[src/rtl/arb_pkg.sv]
// Shared arbiter types and helpers.
// State enum, weight field type, pointer width and weight floor.
package arb_pkg;

  typedef enum logic {
    IDLE = 1'b0,
    BUSY = 1'b1
  } arb_state_t;

  localparam int MAX_WW = 16;

  typedef logic [MAX_WW-1:0] wfield_t;

  function automatic int ptr_w(input int n);
    return (n < 2) ? 1 : $clog2(n);
  endfunction

  // A zero weight still buys one transfer.
  function automatic wfield_t eff_weight(input wfield_t w);
    return (w == '0) ? wfield_t'(1) : w;
  endfunction

endpackage

[src/rtl/rr_pick.sv]
// Round-robin picker: first set (req & ~excl) scanning ptr+1..ptr+N mod N.
// Ports: req, ptr, excl in; found, idx out. Purely combinational.
module rr_pick #(
  parameter int N  = 4,
  parameter int PW = 2
) (
  input  logic [N-1:0]  req,
  input  logic [PW-1:0] ptr,
  input  logic [N-1:0]  excl,
  output logic          found,
  output logic [PW-1:0] idx
);

  logic [N-1:0] cand;

  assign cand = req & ~excl;

  // Scan from the far end so the nearest candidate wins last.
  always_comb begin
    int j;
    logic [PW-1:0] ji;
    j     = 0;
    ji    = '0;
    found = 1'b0;
    idx   = '0;
    for (int k = N; k >= 1; k--) begin
      j  = (int'(ptr) + k) % N;
      ji = PW'(j);
      if (cand[ji]) begin
        found = 1'b1;
        idx   = ji;
      end
    end
  end

endmodule

[src/rtl/wrr_arbiter.sv]
// Weighted round-robin arbiter with held grant, ack handshake and credit.
// Ports: clk, rst_n, req[N], weight[N*WW], ack -> grant, grant_valid, grant_idx, credit. Macro WRR_ASSERT_EN adds checks.
module wrr_arbiter
  import arb_pkg::*;
#(
  parameter  int N  = 4,
  parameter  int WW = 4,
  localparam int PW = ptr_w(N)
) (
  input  logic          clk,
  input  logic          rst_n,
  input  logic [N-1:0]  req,
  input  logic [N*WW-1:0] weight,
  input  logic          ack,
  output logic [N-1:0]  grant,
  output logic          grant_valid,
  output logic [PW-1:0] grant_idx,
  output logic [WW-1:0] credit
);

  arb_state_t    state_q, state_d;
  logic [PW-1:0] idx_q, idx_d;
  logic [PW-1:0] ptr_q, ptr_d;
  logic [WW-1:0] credit_q, credit_d;

  logic [WW-1:0] w_f [N];
  logic [N-1:0]  cur_oh;
  logic [N-1:0]  excl;
  logic [PW-1:0] scan_ptr;
  logic [PW-1:0] pick_idx;
  logic [PW-1:0] load_idx;
  logic [WW-1:0] fresh;
  logic          pick_found;
  logic          cur_req;
  logic          exhausted;
  logic          burst_end;
  logic          busy;

  for (genvar g = 0; g < N; g++) begin : g_unpack
    assign w_f[g] = weight[g*WW +: WW];
  end

  assign busy      = (state_q == BUSY);
  assign cur_oh    = N'(1) << idx_q;
  assign cur_req   = req[idx_q];
  assign exhausted = ack && (credit_q == WW'(1));
  assign burst_end = busy && (!cur_req || exhausted);
  assign scan_ptr  = busy ? idx_q : ptr_q;
  assign excl      = (busy && exhausted) ? cur_oh : '0;

  rr_pick #(
    .N  (N),
    .PW (PW)
  ) u_pick (
    .req   (req),
    .ptr   (scan_ptr),
    .excl  (excl),
    .found (pick_found),
    .idx   (pick_idx)
  );

  // Fallback load target is the sole remaining requester itself.
  assign load_idx = pick_found ? pick_idx : idx_q;
  assign fresh    = WW'(eff_weight(wfield_t'(w_f[load_idx])));

  always_ff @(posedge clk or negedge rst_n) begin
    if (!rst_n) begin
      state_q  <= IDLE;
      idx_q    <= '0;
      ptr_q    <= PW'(N-1);
      credit_q <= '0;
    end else begin
      state_q  <= state_d;
      idx_q    <= idx_d;
      ptr_q    <= ptr_d;
      credit_q <= credit_d;
    end
  end

  always_comb begin
    state_d  = state_q;
    idx_d    = idx_q;
    ptr_d    = ptr_q;
    credit_d = credit_q;
    unique case (state_q)
      IDLE: begin
        if (pick_found) begin
          state_d  = BUSY;
          idx_d    = pick_idx;
          credit_d = fresh;
        end
      end
      BUSY: begin
        if (burst_end) begin
          ptr_d = idx_q;
          if (pick_found || cur_req) begin
            idx_d    = load_idx;
            credit_d = fresh;
          end else begin
            state_d  = IDLE;
            idx_d    = '0;
            credit_d = '0;
          end
        end else if (ack && credit_q > WW'(1)) begin
          credit_d = credit_q - WW'(1);
        end
      end
      default: begin
        state_d = IDLE;
      end
    endcase
  end

  always_comb begin
    grant_valid = busy;
    grant       = busy ? cur_oh : '0;
    grant_idx   = busy ? idx_q : '0;
    credit      = credit_q;
  end

`ifdef WRR_ASSERT_EN
  localparam int SCW = WW + PW + 2;

  logic [SCW-1:0] starve_q [N];

  always_ff @(posedge clk or negedge rst_n) begin
    if (!rst_n) begin
      for (int i = 0; i < N; i++) starve_q[i] <= '0;
    end else begin
      for (int i = 0; i < N; i++) begin
        if (!req[i] || grant[i])
          starve_q[i] <= '0;
        else if (ack && grant_valid)
          starve_q[i] <= starve_q[i] + SCW'(1);
      end
    end
  end

  a_onehot: assert property (@(posedge clk) disable iff (!rst_n)
    $onehot0(grant));
  a_valid: assert property (@(posedge clk) disable iff (!rst_n)
    grant_valid == |grant);
  a_idx: assert property (@(posedge clk) disable iff (!rst_n)
    grant_valid |-> grant[grant_idx]);
  a_newreq: assert property (@(posedge clk) disable iff (!rst_n)
    ((grant & ~$past(grant) & ~$past(req)) == '0));
  a_credit: assert property (@(posedge clk) disable iff (!rst_n)
    grant_valid |-> credit != '0);

  for (genvar g = 0; g < N; g++) begin : g_starve
    a_starve: assert property (@(posedge clk) disable iff (!rst_n)
      starve_q[g] < SCW'((N-1) << WW));
  end
`endif

endmodule

[config.mk]
export PLATFORM = ihp-sg13g2
export DESIGN_NAME = wrr_arbiter
export DESIGN_NICKNAME = d
export VERILOG_FILES = /design/src/rtl/arb_pkg.sv /design/src/rtl/rr_pick.sv /design/src/rtl/wrr_arbiter.sv
export SDC_FILE = /design/constraint.sdc
export NUM_CORES = 1
export LEC_CHECK = 0
export BUFFER_PORTS_ARGS = -buffer_cell sg13g2_buf_2
export CORE_AREA = 35 35 98 101
export DETAILED_ROUTE_END_ITERATION = 6
export DIE_AREA = 0 0 133 136
export SKIP_LAST_GASP = 1
export SLEW_MARGIN = 0
export SYNTH_ARGS = -nofsm -noshare
export SYNTH_HDL_FRONTEND = slang
export SYNTH_HIERARCHICAL = 1
export SYNTH_SLANG_ARGS = --single-unit
[constraint.sdc]
create_clock -name clk -period 3.8 [get_ports clk]
set_clock_uncertainty 0.05 [all_clocks]
set_input_delay 0.19 -clock clk [delete_from_list [all_inputs] [get_ports clk]]
set_output_delay 0.19 -clock clk [all_outputs]
set_load 0.02 [all_outputs]
# [After elaboration in Yosys (flattened, before gate mapping)]
# Cells that the tools add are included.
[totals] ff_bits=9 latch_bits=0 ram_bits=0 romBits=0 in_bits=23 out_inout_bits=11 word_cells=74 mem_count=0
[op_classes] n_addsub=5 multipliers=0 n_div=0 n_lt_le_gt_ge=7 eq_ne=4 shift=1 muxes=39 bitwise=4 n_reduce_logical=10
[op_table] operator="4-bit 2-to-1 mux" n=9
[op_table] operator="2-bit 2-to-1 mux" n=9
[op_table] operator="2-bit by 3-bit less-than comparator with 1-bit output, second input constant" n=5
[op_table] operator="1-bit 2-to-1 mux" n=12
[op_table] operator="1-bit binary-select mux with 2-bit select" n=5
[op_table] operator="4-bit binary-select mux with 2-bit select" n=1
[op_table] operator="4-bit case mux with 2 select lines" n=1
[op_table] operator="2-bit by 1-bit adder with 2-bit output, second input constant" n=2
[op_table] operator="2-bit adder, second input constant" n=2
[op_table] operator="4-bit bitwise AND" n=1
[op_table] operator="4-bit by 1-bit == test with 1-bit output, second input constant" n=1
[op_table] operator="4-bit by 1-bit > comparator with 1-bit output, second input constant" n=1
[op_table] operator="1-bit logical AND" n=4
[op_table] operator="4-bit zero test" n=1
[op_table] operator="4-bit NOT" n=1
[op_table] operator="2-bit case mux with 2 select lines" n=1
[op_table] operator="2-bit AND reduction" n=2
[op_table] operator="1-bit by 2-bit << shifter with 4-bit output, first input constant" n=1
[op_table] operator="4-bit by 1-bit subtractor with 4-bit output, second input constant" n=1
[op_table] operator="3-bit >= comparator, second input constant" n=1
[op_table] operator="3-bit by 1-bit inequality test with 1-bit output, second input constant" n=1
[op_table] operator="2-bit NOT with 3-bit output" n=1
[op_table] operator="1-bit logical OR" n=2
[op_table] operator="2-bit by 1-bit inequality test with 1-bit output, second input constant" n=1
[op_table] operator="4 further kinds" n=4

# [Logic depth before layout (Yosys ltp)]
# Gate-level depths: netlist of run 1.
[depth] word_depth=22 mapped_depth=15 depth_no_buf=13

# [Hierarchy]
# The synthesis of run 1 kept the hierarchy.
[by_module_without_submodules] mod="wrr_arbiter" n_inst=1 cells_per_inst=85 area_each_um2=1302.6 seq_area_each_um2=440.9
[by_module_without_submodules] mod="rr_pick" n_inst=1 cells_per_inst=20 area_each_um2=186.8 seq_area_each_um2=0.0

# [Least setup slack after synthesis of run 1]
# OpenSTA, ideal clock, no wires.
[synth_path] kind="register to register" startpoint="register state_q (netlist: grant_valid)" endpoint="register credit_q[0] (netlist: credit[0])" setup_time_ps=118 arrival_time_ps=1934 required_ps=3632 path_slack_ps=1698 path_stages_with_launch=15 path_buffers=2 synth_period_minus_slack_ps=2102 cell_sequence="dfrbpq_1 > buf_4 > nand2_1 > inv_1 > and2_1 > and2_1 > nand2b_1 > and2_1 > nand3b_1 > mux2_2 > buf_4 > mux4_1 > nor3_1 > o21ai_1 > nand2_1"
[synth_via] elab_chain_cells=20 elab_cells_between_ends=42 classes_between="4 x add/sub; 2 x eq/ne; 27 x mux; 4 x bitwise; 5 x reduce/logical"
[synth_lines] item="start, declared" line_no="wrr_arbiter.sv:21" source="arb_state_t state_q, state_d;"
[synth_lines] item="start signal, assigned" line_no="wrr_arbiter.sv:73" source="state_q <= state_d;"
[synth_lines] item="1-bit logical AND *" line_no="wrr_arbiter.sv:49" source="assign excl = (busy && exhausted) ? cur_oh : '0;"
[synth_lines] item="4-bit 2-to-1 mux *" line_no="wrr_arbiter.sv:49"
[synth_lines] item="named net excl[3]" line_no="wrr_arbiter.sv:28" source="logic [N-1:0] excl;"
[synth_lines] item="4-bit NOT *" line_no="rr_pick.sv:16" source="assign cand = req & ~excl;"
[synth_lines] item="4-bit bitwise AND *" line_no="rr_pick.sv:16"
[synth_lines] item="1-bit binary-select mux with 2-bit select" line_no="rr_pick.sv:29" source="if (cand[ji]) begin"
[synth_lines] item="1-bit 2-to-1 mux (not written as such)" line_no="rr_pick.sv:29"
[synth_lines] item="1-bit 2-to-1 mux (3 in a row)" line_no="rr_pick.sv:29"
[synth_lines] item="(+1 left out)"
[synth_lines] item="named net pick_found" line_no="wrr_arbiter.sv:33" source="logic pick_found;"
[synth_lines] item="(+1 left out)"
[synth_lines] item="2-bit NOT with 3-bit output (not written as such)" line_no="wrr_arbiter.sv:64" source="assign fresh = WW'(eff_weight(wfield_t'(w_f[load_idx])));"
[synth_lines] item="4-bit binary-select mux with 2-bit select" line_no="wrr_arbiter.sv:64"
[synth_lines] item="4-bit 2-to-1 mux (not written as such) (2 in a row)" line_no="wrr_arbiter.sv:64"
[synth_lines] item="4-bit zero test" line_no="arb_pkg.sv:20" source="return (w == '0) ? wfield_t'(1) : w;"
[synth_lines] item="4-bit 2-to-1 mux" line_no="arb_pkg.sv:20"
[synth_lines] item="4-bit 2-to-1 mux" line_no="wrr_arbiter.sv:96" source="if (pick_found || cur_req) begin"
[synth_lines] item="4-bit 2-to-1 mux" line_no="wrr_arbiter.sv:94" source="if (burst_end) begin"
[synth_lines] item="4-bit case mux with 2 select lines" line_no="wrr_arbiter.sv:85" source="unique case (state_q)"
[synth_lines] item="end signal, assigned" line_no="wrr_arbiter.sv:76" source="credit_q <= credit_d;"
[synth_lines] item="end, declared" line_no="wrr_arbiter.sv:24" source="logic [WW-1:0] credit_q, credit_d;"
# The timed path passes the listed nets; every way through them passes the cells marked *. The select of a mux whose other input is x is not followed.
# A chain may end at the register's enable or synchronous reset.

# [Final worst setup path of run 1]
[layout_path] startpoint="register credit_q[1] (netlist: credit[1])" endpoint="register credit_q[0] (netlist: credit[0])"
[layout_via] elab_chain_cells=22 elab_cells_between_ends=41 classes_between="1 x order compare; 3 x eq/ne; 26 x mux; 3 x bitwise; 8 x reduce/logical"
[layout_lines] item="4-bit by 1-bit == test with 1-bit output *" line_no="wrr_arbiter.sv:46" source="assign exhausted = ack && (credit_q == WW'(1));"
[layout_lines] item="1-bit logical AND *" line_no="wrr_arbiter.sv:46"
[layout_lines] item="1-bit logical AND *" line_no="wrr_arbiter.sv:49"
[layout_lines] item="4-bit 2-to-1 mux *" line_no="wrr_arbiter.sv:49"
[layout_lines] item="named net excl[3]" line_no="wrr_arbiter.sv:28"
[layout_lines] item="4-bit NOT *" line_no="rr_pick.sv:16"
[layout_lines] item="4-bit bitwise AND *" line_no="rr_pick.sv:16"
[layout_lines] item="1-bit binary-select mux with 2-bit select" line_no="rr_pick.sv:29"
[layout_lines] item="(+5 left out)"
[layout_lines] item="named net pick_found" line_no="wrr_arbiter.sv:33"
[layout_lines] item="(+1 left out)"
[layout_lines] item="2-bit NOT with 3-bit output (not written as such)" line_no="wrr_arbiter.sv:64"
[layout_lines] item="4-bit binary-select mux with 2-bit select" line_no="wrr_arbiter.sv:64"
[layout_lines] item="4-bit 2-to-1 mux (not written as such) (2 in a row)" line_no="wrr_arbiter.sv:64"
[layout_lines] item="4-bit zero test" line_no="arb_pkg.sv:20"
[layout_lines] item="4-bit 2-to-1 mux" line_no="arb_pkg.sv:20"
[layout_lines] item="4-bit 2-to-1 mux" line_no="wrr_arbiter.sv:96"
[layout_lines] item="4-bit 2-to-1 mux" line_no="wrr_arbiter.sv:94"
[layout_lines] item="4-bit case mux with 2 select lines" line_no="wrr_arbiter.sv:85"
# Marked as above.

==> run summary, run 1 <==
Syn Nets = 128
Placed Instance Area = 1760 um^2
Tcrit/Tclk final = 0.542
Fin nets = 166
Highest clock rate = 485 MHz
First-pass GRT wire length = 5860 um
Yosys warnings = 4
Relative slew slack = 0.887
Final WS setup = 1.74 ns
Seq/Total Area, Yosys = 0.296
Clock tree from TritonCTS = built
IO Pins = 34
Initial antenna violation count = 0
Final core utilization = 0.471
Final instance area = 1790 um^2
Status = complete, no violations
Syn Inst Count = 105
Final setup vio count = 0
Unique cell type count in the Yosys netlist = 23
Min cycle time layout = 2.06 ns
Core ar. = 3800 um^2
Hold Crit Class = input pin to async pin
Clock H-tree levels = 1
Die area = 18100 um^2
1st-pass router iterations = 3
Layout fillers = 249
Placed cells = 138
GR Overflow Total = 0
Slew Viols, Final = 0
Prevailing post-synth register cell = dfrbpq_1
Total GRT Usage = 0.0297
WP data required = 3.80 ns
Slew @ Worst Pin = 0.284 ns
TritonCTS Buffers = 3
Die X = 133 um
Share of cells above drive strength 1 = 0.289
CTS resizes = 0
Max Cap Violations = 0
Peak VDD IR = 1.59 mV
Critical path type = flip-flop to flip-flop
RePlAce Congestion = 0.539
Number of routed nets with antenna violations = 0
Clk sinks = 9
Max-fanout violation count = 0
DP HPWL = 3450 um
CTS hold repair buffers = 0
Routed len/inst = 27.9 um
Vias in the first global route = 863
Top Usage Layer GRT = Metal2
CP Launch Type = flip-flop
Synthesized area = 1490 um^2
Clock Latency Late Sink = 0.16 ns
CTS Root Cell = buf_2
Tap Cells = 0
Vias = 826
DP Worst Slack = 1.68 ns
Clock Pin Slew Worst Setup and Hold Paths = 0.05 ns
Residual DRC = 0
Vias per cell = 5.82
Detailed Route Iter0 Violations = 48
Die Ht = 136 um
CP arrival = 2.06 ns
Fin. Hold Viols = 0
Maximum fanout along the worst path = 8
Starting density of the core = 0.392
CP Capture Type = flip-flop
RSZ-0062 raised after global routing = no
Ant diodes = 0
Metal4 usage = 0
Grt Metal3 use = 0.0508
IO buf count = 33
Non-filler instance count after layout = 142
Worst-case clock buffer depth = 2
Routed wire length = 3960 um
Largest net degree at the start of global routing = 9
Static leakage power = 132 nW
PwrDens = 319 nW/um^2
Metal2 usage = 0.0702
Area Growth Syn to Fin = 20.3%
FP Rows = 16
Postcts setup bufs = 0
Synth Register Bits = 9
Synth Area per Inst = 14.2 um^2
Final setup TNS = 0 ns
## cell type report
class                           instances  area, um^2  share of cell area
Clock buffer                            3        27.2              0.0152
Clock inverter                          1        5.44             0.00304
Inverter                                8        43.5              0.0243
Multi-Input combinational cell         84         947               0.528
Sequential cell                         9         441               0.246
Timing Repair Buffer                   37         328               0.183
## metal layers
layer | routed length, um | vias up
Metal5 | 0 | -
Metal4 | 10 | 0
Metal1 | - | 454
Metal3 | 1850 | 6
Metal2 | 2100 | 366
## synth_stat cells (2+ instances only)
cell type / n / share of area
nor2b_1: 3 / 0.018
nand2b_1: 5 / 0.030
a21o_1: 3 / 0.026
mux4_1: 5 / 0.13
buf_4: 4 / 0.039
nand3b_1: 2 / 0.017
o21ai_1: 10 / 0.061
a22oi_1: 4 / 0.029
mux2_2: 2 / 0.027
dfrbpq_1: 9 / 0.30
nand2_1: 12 / 0.058
nor2_1: 12 / 0.058
nor3_1: 4 / 0.024
inv_1: 8 / 0.029
and2_1: 7 / 0.043
a21oi_1: 8 / 0.049
## logic make-up (layout without fill, tap and decap cells)
group | count (synthesis) | count (layout) | synth area share
flops | 9 | 9 | 0.296
simple gates | 50 | 50 | 0.295
mux | 8 | 8 | 0.167
buf+inv | 12 | 49 | 0.0682
compound gates | 26 | 26 | 0.174
## where the power goes
group	internal (W)	switching, W
logic	0.000151	0.000175
registers	0.000186	0.0000227
clock network	0.0000165	0.0000210
total	0.000353	0.000219
## worst paths after layout
path	startpoint	depth (start not counted)	slack [ns]	endpoint
setup / recovery	credit[1]$_DFFE_PN0P_	11	1.74	credit[0]$_DFFE_PN0P_
hold / removal	rst_n	1	0.16	credit[0]$_DFFE_PN0P_
setup reg to reg	credit[1]$_DFFE_PN0P_	11	1.74	credit[0]$_DFFE_PN0P_
hold reg to reg	ptr_q[0]$_DFFE_PN1P_	2	0.26	ptr_q[0]$_DFFE_PN1P_
max in group asynchronous	rst_n	2	3.28	idx_q[0]$_DFFE_PN0P_
min in group clk	ptr_q[0]$_DFFE_PN1P_	2	0.26	ptr_q[0]$_DFFE_PN1P_
## flip-flops by register name, summed over array words and instances, names as in the netlist
name,cells
idx_q,2
ptr_q,2
grant_valid,1
credit,4
## per-stage QoR
stage | total power (W) | hold WS [ns]
5_1_grt | 0.000612 | 0.155
3_3_place_gp | 0.000539 | 0.248
2_1_floorplan | 0.000453 | 0.233
3_5_place_dp | 0.000540 | 0.251
6_report | 0.000572 | 0.162
4_1_cts | 0.000578 | 0.160
## placed cells by master, fill, tap and decap left out, types with 2 or more instances in the layout
master    count
dfrbpq_1      9
nor3_1        4
nand2_1      12
buf_2        36
inv_1         9
nor2b_1       3
nand3b_1      2
buf_1         4
mux2_2        2
nand2b_1      5
a21o_1        3
mux4_1        5
and2_1        7
a21oi_1       8
nor2_1       12
o21ai_1      10
a22oi_1       4
## critical path: stages (launching register included)
cell,delay [ns]
dfrbpq_1,0.22
nor2_1,0.09
and3_1,0.24
and2_1,0.14
nand2b_1,0.09
and2_1,0.11
nand3b_1,0.22
mux2_1,0.28
mux4_1,0.29
nor3_1,0.10
o21ai_1,0.07
nand2_1,0.04
No activity file was read; power rests on OpenSTA's default activity.
==> run 2, diff against run 1 <==
--- a/config.mk
+++ b/config.mk
@@ -5,10 +5,12 @@
 export SDC_FILE = /design/constraint.sdc
 export NUM_CORES = 1
 export LEC_CHECK = 0
+export ABC_AREA = 1
 export BUFFER_PORTS_ARGS = -buffer_cell sg13g2_buf_2
 export CORE_AREA = 35 35 98 101
 export DETAILED_ROUTE_END_ITERATION = 6
 export DIE_AREA = 0 0 133 136
+export PLACE_DENSITY = 0.73
 export SKIP_LAST_GASP = 1
 export SLEW_MARGIN = 0
 export SYNTH_ARGS = -nofsm -noshare
==> constraint.sdc (replaced) <==
create_clock -name clk -period 2.12 [get_ports clk]
set_clock_uncertainty 0.05 [all_clocks]
set_input_delay 0.106 -clock clk [delete_from_list [all_inputs] [get_ports clk]]
set_output_delay 0.106 -clock clk [all_outputs]
set_load 0.02 [all_outputs]
==> run summary, run 2 <==
Non-filler instance count after layout = 214
Max FFs per register = 4
Seq/Total Area, Yosys = 0.235
Area contributors post-synth = dfrbpq_1 24%, nand2_1 17%, nand3_1 14%
Clk sinks = 9
Initial antenna violation count = 0
Clock Latency Late Sink = 0.16 ns
1st-pass router iterations = 4
Top-count cell post-synth = nand2_1
RR Endpoint = credit[0]$_DFFE_PN0P_
Vias in the first global route = 1224
Number of routed nets with antenna violations = 0
Max Cap Violations = 0
Critical path type = flip-flop to flip-flop
Die X = 133 um
Routed wire length = 4650 um
CP Capture Type = flip-flop
Final WS setup = 0.182 ns
Syn Nets = 194
Synth Area per Inst = 11.0 um^2
Clock Pin Slew Worst Setup and Hold Paths = 0.06 ns
Prevailing post-synth register cell = dfrbpq_1
Relative slew slack = 0.894
Tap Cells = 0
FP Rows = 16
CTS Root Cell = buf_2
Synth Register Bits = 9
Post-synth top area share = 0.235
Vias per cell = 5.59
Yosys warnings = 4
Maximum fanout along the worst path = 6
Core ar. = 3800 um^2
Min cycle time layout = 1.94 ns
Vias = 1196
WP data required = 2.11 ns
Worst flop-to-flop path startpoint = idx_q[0]$_DFFE_PN0P_
CP Capture Point = credit[0]$_DFFE_PN0P_
Top Usage Layer GRT = Metal2
Hold WS = 0.0640 ns
Max-fanout violation count = 0
Detailed Route Iter0 Violations = 66
Residual DRC = 0
Fin nets = 238
Final setup vio count = 0
Layout fillers = 249
First-pass GRT wire length = 7140 um
Ant diodes = 0
CP Launch Type = flip-flop
DP HPWL = 3940 um
Worst Reg-to-Reg Cells = 22
Syn Inst Count = 171
Fin. Hold Viols = 0
TritonCTS Buffers = 3
R2r setup slk = 0.18 ns
Commonest cells post-synth = 43 x nand2_1, 28 x nand3_1, 17 x inv_1, 17 x nor2_1, 12 x o21ai_1
Status = complete, no violations
Metal4 usage = 0
DP Worst Slack = 0.105 ns
Starting density of the core = 0.492
Clock H-tree levels = 1
Unique cell type count in the Yosys netlist = 24
Slew Viols, Final = 0
GR Overflow Total = 0
Die Ht = 136 um
Routed len/inst = 21.7 um
Area Growth Syn to Fin = 18.3%
Total GRT Usage = 0.0343
Worst-case clock buffer depth = 2
Tcrit/Tclk final = 0.914
Multi-input combinational cell area = 1200 um^2
Commonest non-fill, non-tap cell in the layout = nand2_1
Commonest non-fill, non-tap cells in the layout = 41 x nand2_1, 37 x buf_2, 28 x nand3_1
Die area = 18100 um^2
Largest net degree at the start of global routing = 9
Grt Metal3 use = 0.0641
CP startpoint = idx_q[0]$_DFFE_PN0P_
Metal2 usage = 0.0740
Yosys top cell by area = dfrbpq_1
RePlAce Congestion = 0.539
Synthesized area = 1870 um^2
Share of cells above drive strength 1 = 0.308
IO buf count = 33
Placed cells = 207
Reg area = 446 um^2
Slew @ Worst Pin = 0.267 ns
CP arrival = 1.93 ns
Highest clock rate = 516 MHz
IO Pins = 34
Clock tree from TritonCTS = built
Hold Crit Class = input pin to async pin
## run 2: critical path, cell delays in order, from the launching register on
cell and delay [ns]:
dfrbpq_1 0.25, buf_4 0.15, inv_8 0.03, nor2_1 0.09
nor2b_1 0.12, inv_1 0.06, nand3_1 0.04, nand2_1 0.11
nand2_1 0.07, nand2_2 0.05, nand2_2 0.04, nand2_2 0.04
nand2_2 0.03, nand2_1 0.06, nand2_1 0.08, nand2_2 0.11
inv_2 0.06, nand3_1 0.08, nand2_1 0.06, nand3_1 0.09
nand2_1 0.04, nand2_1 0.05, a21oi_1 0.06
## run 2: through the flow
step                      setup TNS [ns]  utilization  instance area (um^2)
final                                  0        0.583                  2220
after global routing             -0.0381        0.583                  2220
after CTS                              0        0.565                  2150
after detailed placement               0        0.557                  2120
after global placement                 0        0.557                  2120
after floorplan                        0            -                  1870
## run 2: logic make-up after synthesis
family | count (synthesis) | share of synthesized area
simple gates | 114 | 0.515
buf+inv | 26 | 0.134
compound gates | 20 | 0.101
flops | 9 | 0.235
xor+xnor | 2 | 0.0155
## run 2: what timing repair did
item,CTS,global route
endpoints found under the setup margin,0,4
resized for setup,0,11
setup buffers,0,3
hold buffers,0,0
## run 2: area by class of cell
type                            count  area share
Multi-Input combinational cell    136       0.543
Timing Repair Buffer               42       0.172
Sequential cell                     9       0.201
Clock inverter                      1     0.00246
Clock buffer                        3      0.0123
Inverter                           23      0.0688
## run 2: how the worst min path moves through the flow
stage           from                    end  slack [ns]  cells past startpoint
2_1_floorplan  rst_n  credit[0]$_DFFE_PN0P_        0.15                      0
3_3_place_gp   rst_n   ptr_q[1]$_DFFE_PN1P_        0.22                      1
3_5_place_dp   rst_n   ptr_q[1]$_DFFE_PN1P_        0.22                      1
4_1_cts        rst_n   ptr_q[1]$_DFFE_PN1P_        0.06                      1
5_1_grt        rst_n   ptr_q[1]$_DFFE_PN1P_        0.05                      1
6_report       rst_n   ptr_q[1]$_DFFE_PN1P_        0.06                      1
## run 2: routing by layer
metal / vias to the layer above / wire, um / part of all wire
Metal3: 30 / 2340 / 0.50
Metal5: - / 0 / 0
Metal2: 525 / 2190 / 0.47
Metal4: 0 / 108 / 0.023
Metal1: 641 / - / -
Power of run 2 is left out: the tool's default activity adds up to more than one toggle a clock period on the data nets, which glitch-free logic cannot reach.
==> run 3, diff against run 2 <==
--- a/config.mk
+++ b/config.mk
@@ -11,6 +11,7 @@
 export DETAILED_ROUTE_END_ITERATION = 6
 export DIE_AREA = 0 0 133 136
 export PLACE_DENSITY = 0.73
+export RECOVER_POWER = 50
 export SKIP_LAST_GASP = 1
 export SLEW_MARGIN = 0
 export SYNTH_ARGS = -nofsm -noshare
==> run summary, run 3 (synthesis results as in run 2) <==
Status = complete, no violations
Die X = 133 um
Clock Latency Late Sink = 0.16 ns
Largest net degree at the start of global routing = 9
IO Pins = 34
Maximum fanout along the worst path = 6
Vias = 1209
1st-pass router iterations = 4
CP max-delay cell = dfrbpq_1
CTS Root Cell = buf_2
Worst path bufs/invs = 4
GR Overflow Total = 0
Number of routed nets with antenna violations = 0
Area Growth Syn to Fin = 17.9%
Tcrit/Tclk final = 0.913
Core ar. = 3800 um^2
Vias per cell = 5.65
Clock Pin Slew Worst Setup and Hold Paths = 0.06 ns
Clk sinks = 9
FP Rows = 16
Vias in the first global route = 1224
Routed len/inst = 21.7 um
Slew @ Worst Pin = 0.268 ns
Detailed Route Iter0 Violations = 76
IO buf count = 33
Max FFs per register = 4
Crit-path cells = buf_4, inv_8, nor2_1, nor2b_1, inv_1, nand3_1, nand2_1, nand2_1, nand2_2, nand2_2, nand2_2, nand2_2, nand2_1, nand2_1, nand2_2, inv_2, nand3_1, nand2_1, nand3_1, nand2_1, nand2_1, a21oi_1
Final setup TNS = 0 ns
CP Launch Type = flip-flop
Critical path type = flip-flop to flip-flop
Starting density of the core = 0.492
Fin. Hold Viols = 0
Final setup vio count = 0
Max Cap Violations = 0
CP arrival = 1.93 ns
Most used cell, CP = nand2_1
Relative slew slack = 0.893
Highest clock rate = 516 MHz
RePlAce Congestion = 0.539
WP data required = 2.11 ns
Tap Cells = 0
Clock H-tree levels = 1
Clock tree from TritonCTS = built
Max-fanout violation count = 0
Total GRT Usage = 0.0343
Initial antenna violation count = 0
Family with the most delay on the worst path = simple AND/OR/NAND/NOR gates
Min cycle time layout = 1.94 ns
CP Capture Type = flip-flop
Residual DRC = 0
Routed wire length = 4640 um
Hold Crit Class = input pin to async pin
Commonest non-fill, non-tap cells in the layout = 41 x nand2_1, 33 x buf_2, 28 x nand3_1
Ant diodes = 0
CP peak stage delay = 0.25 ns
Commonest non-fill, non-tap cell in the layout = nand2_1
Fin nets = 238
Die area = 18100 um^2
Share of cells above drive strength 1 = 0.290
Worst-case clock buffer depth = 2
TritonCTS Buffers = 3
Die Ht = 136 um
Hold WS = 0.0752 ns
Slew Viols, Final = 0
First-pass GRT wire length = 7140 um
DP HPWL = 3940 um
run 3: cell types whose count changed in the layout (fill, tap and decap cells not counted):
cell,change
buf_1,+4
buf_2,-4
run 3: layout make-up:
class	count	area (um^2)
Inverter	23	152
Sequential cell	9	446
Multi-Input combinational cell	136	1200
Fill cell	248	1590
Timing Repair Buffer	42	374
Clock inverter	1	5.44
Clock buffer	3	27.2
run 3: worst paths after layout:
| check | startpoint | to | slack, ns | depth (start not counted) |
|---|---|---|---|---|
| max in group asynchronous | rst_n | idx_q[0]$_DFFE_PN0P_ | 1.65 | 2 |
| hold / removal | rst_n | ptr_q[1]$_DFFE_PN1P_ | 0.08 | 1 |
| min in group clk | weight[12] | credit[0]$_DFFE_PN0P_ | 0.24 | 7 |
| hold reg to reg | ptr_q[1]$_DFFE_PN1P_ | ptr_q[1]$_DFFE_PN1P_ | 0.25 | 2 |
| setup / recovery | idx_q[0]$_DFFE_PN0P_ | credit[0]$_DFFE_PN0P_ | 0.18 | 22 |
| setup reg to reg | idx_q[0]$_DFFE_PN0P_ | credit[0]$_DFFE_PN0P_ | 0.18 | 22 |
run 3: stage by stage:
step            util  cells  cell area, um^2  setup slack [ns]
2_1_floorplan      -    171             1870             0.191
3_3_place_gp   0.557    207             2120             0.122
3_5_place_dp   0.557    207             2120             0.105
4_1_cts        0.565    211             2150            0.0770
5_1_grt        0.581    214             2210           -0.0381
6_report       0.581    214             2210             0.184
run 3: metal layers:
layer | up-vias | wire (um) | track usage
Metal1 | 641 | - | -
Metal2 | 538 | 2190 | 0.0740
Metal3 | 30 | 2350 | 0.0641
Metal4 | 0 | 99 | 0
Metal5 | - | 0 | 0
run 3: timing repair:
item	in CTS	in global routing
hold buffers	0	0
setup endpoints to repair	0	4
gates resized for setup	0	11
setup buffers	0	3
Power of run 3 is left out for the same reason.
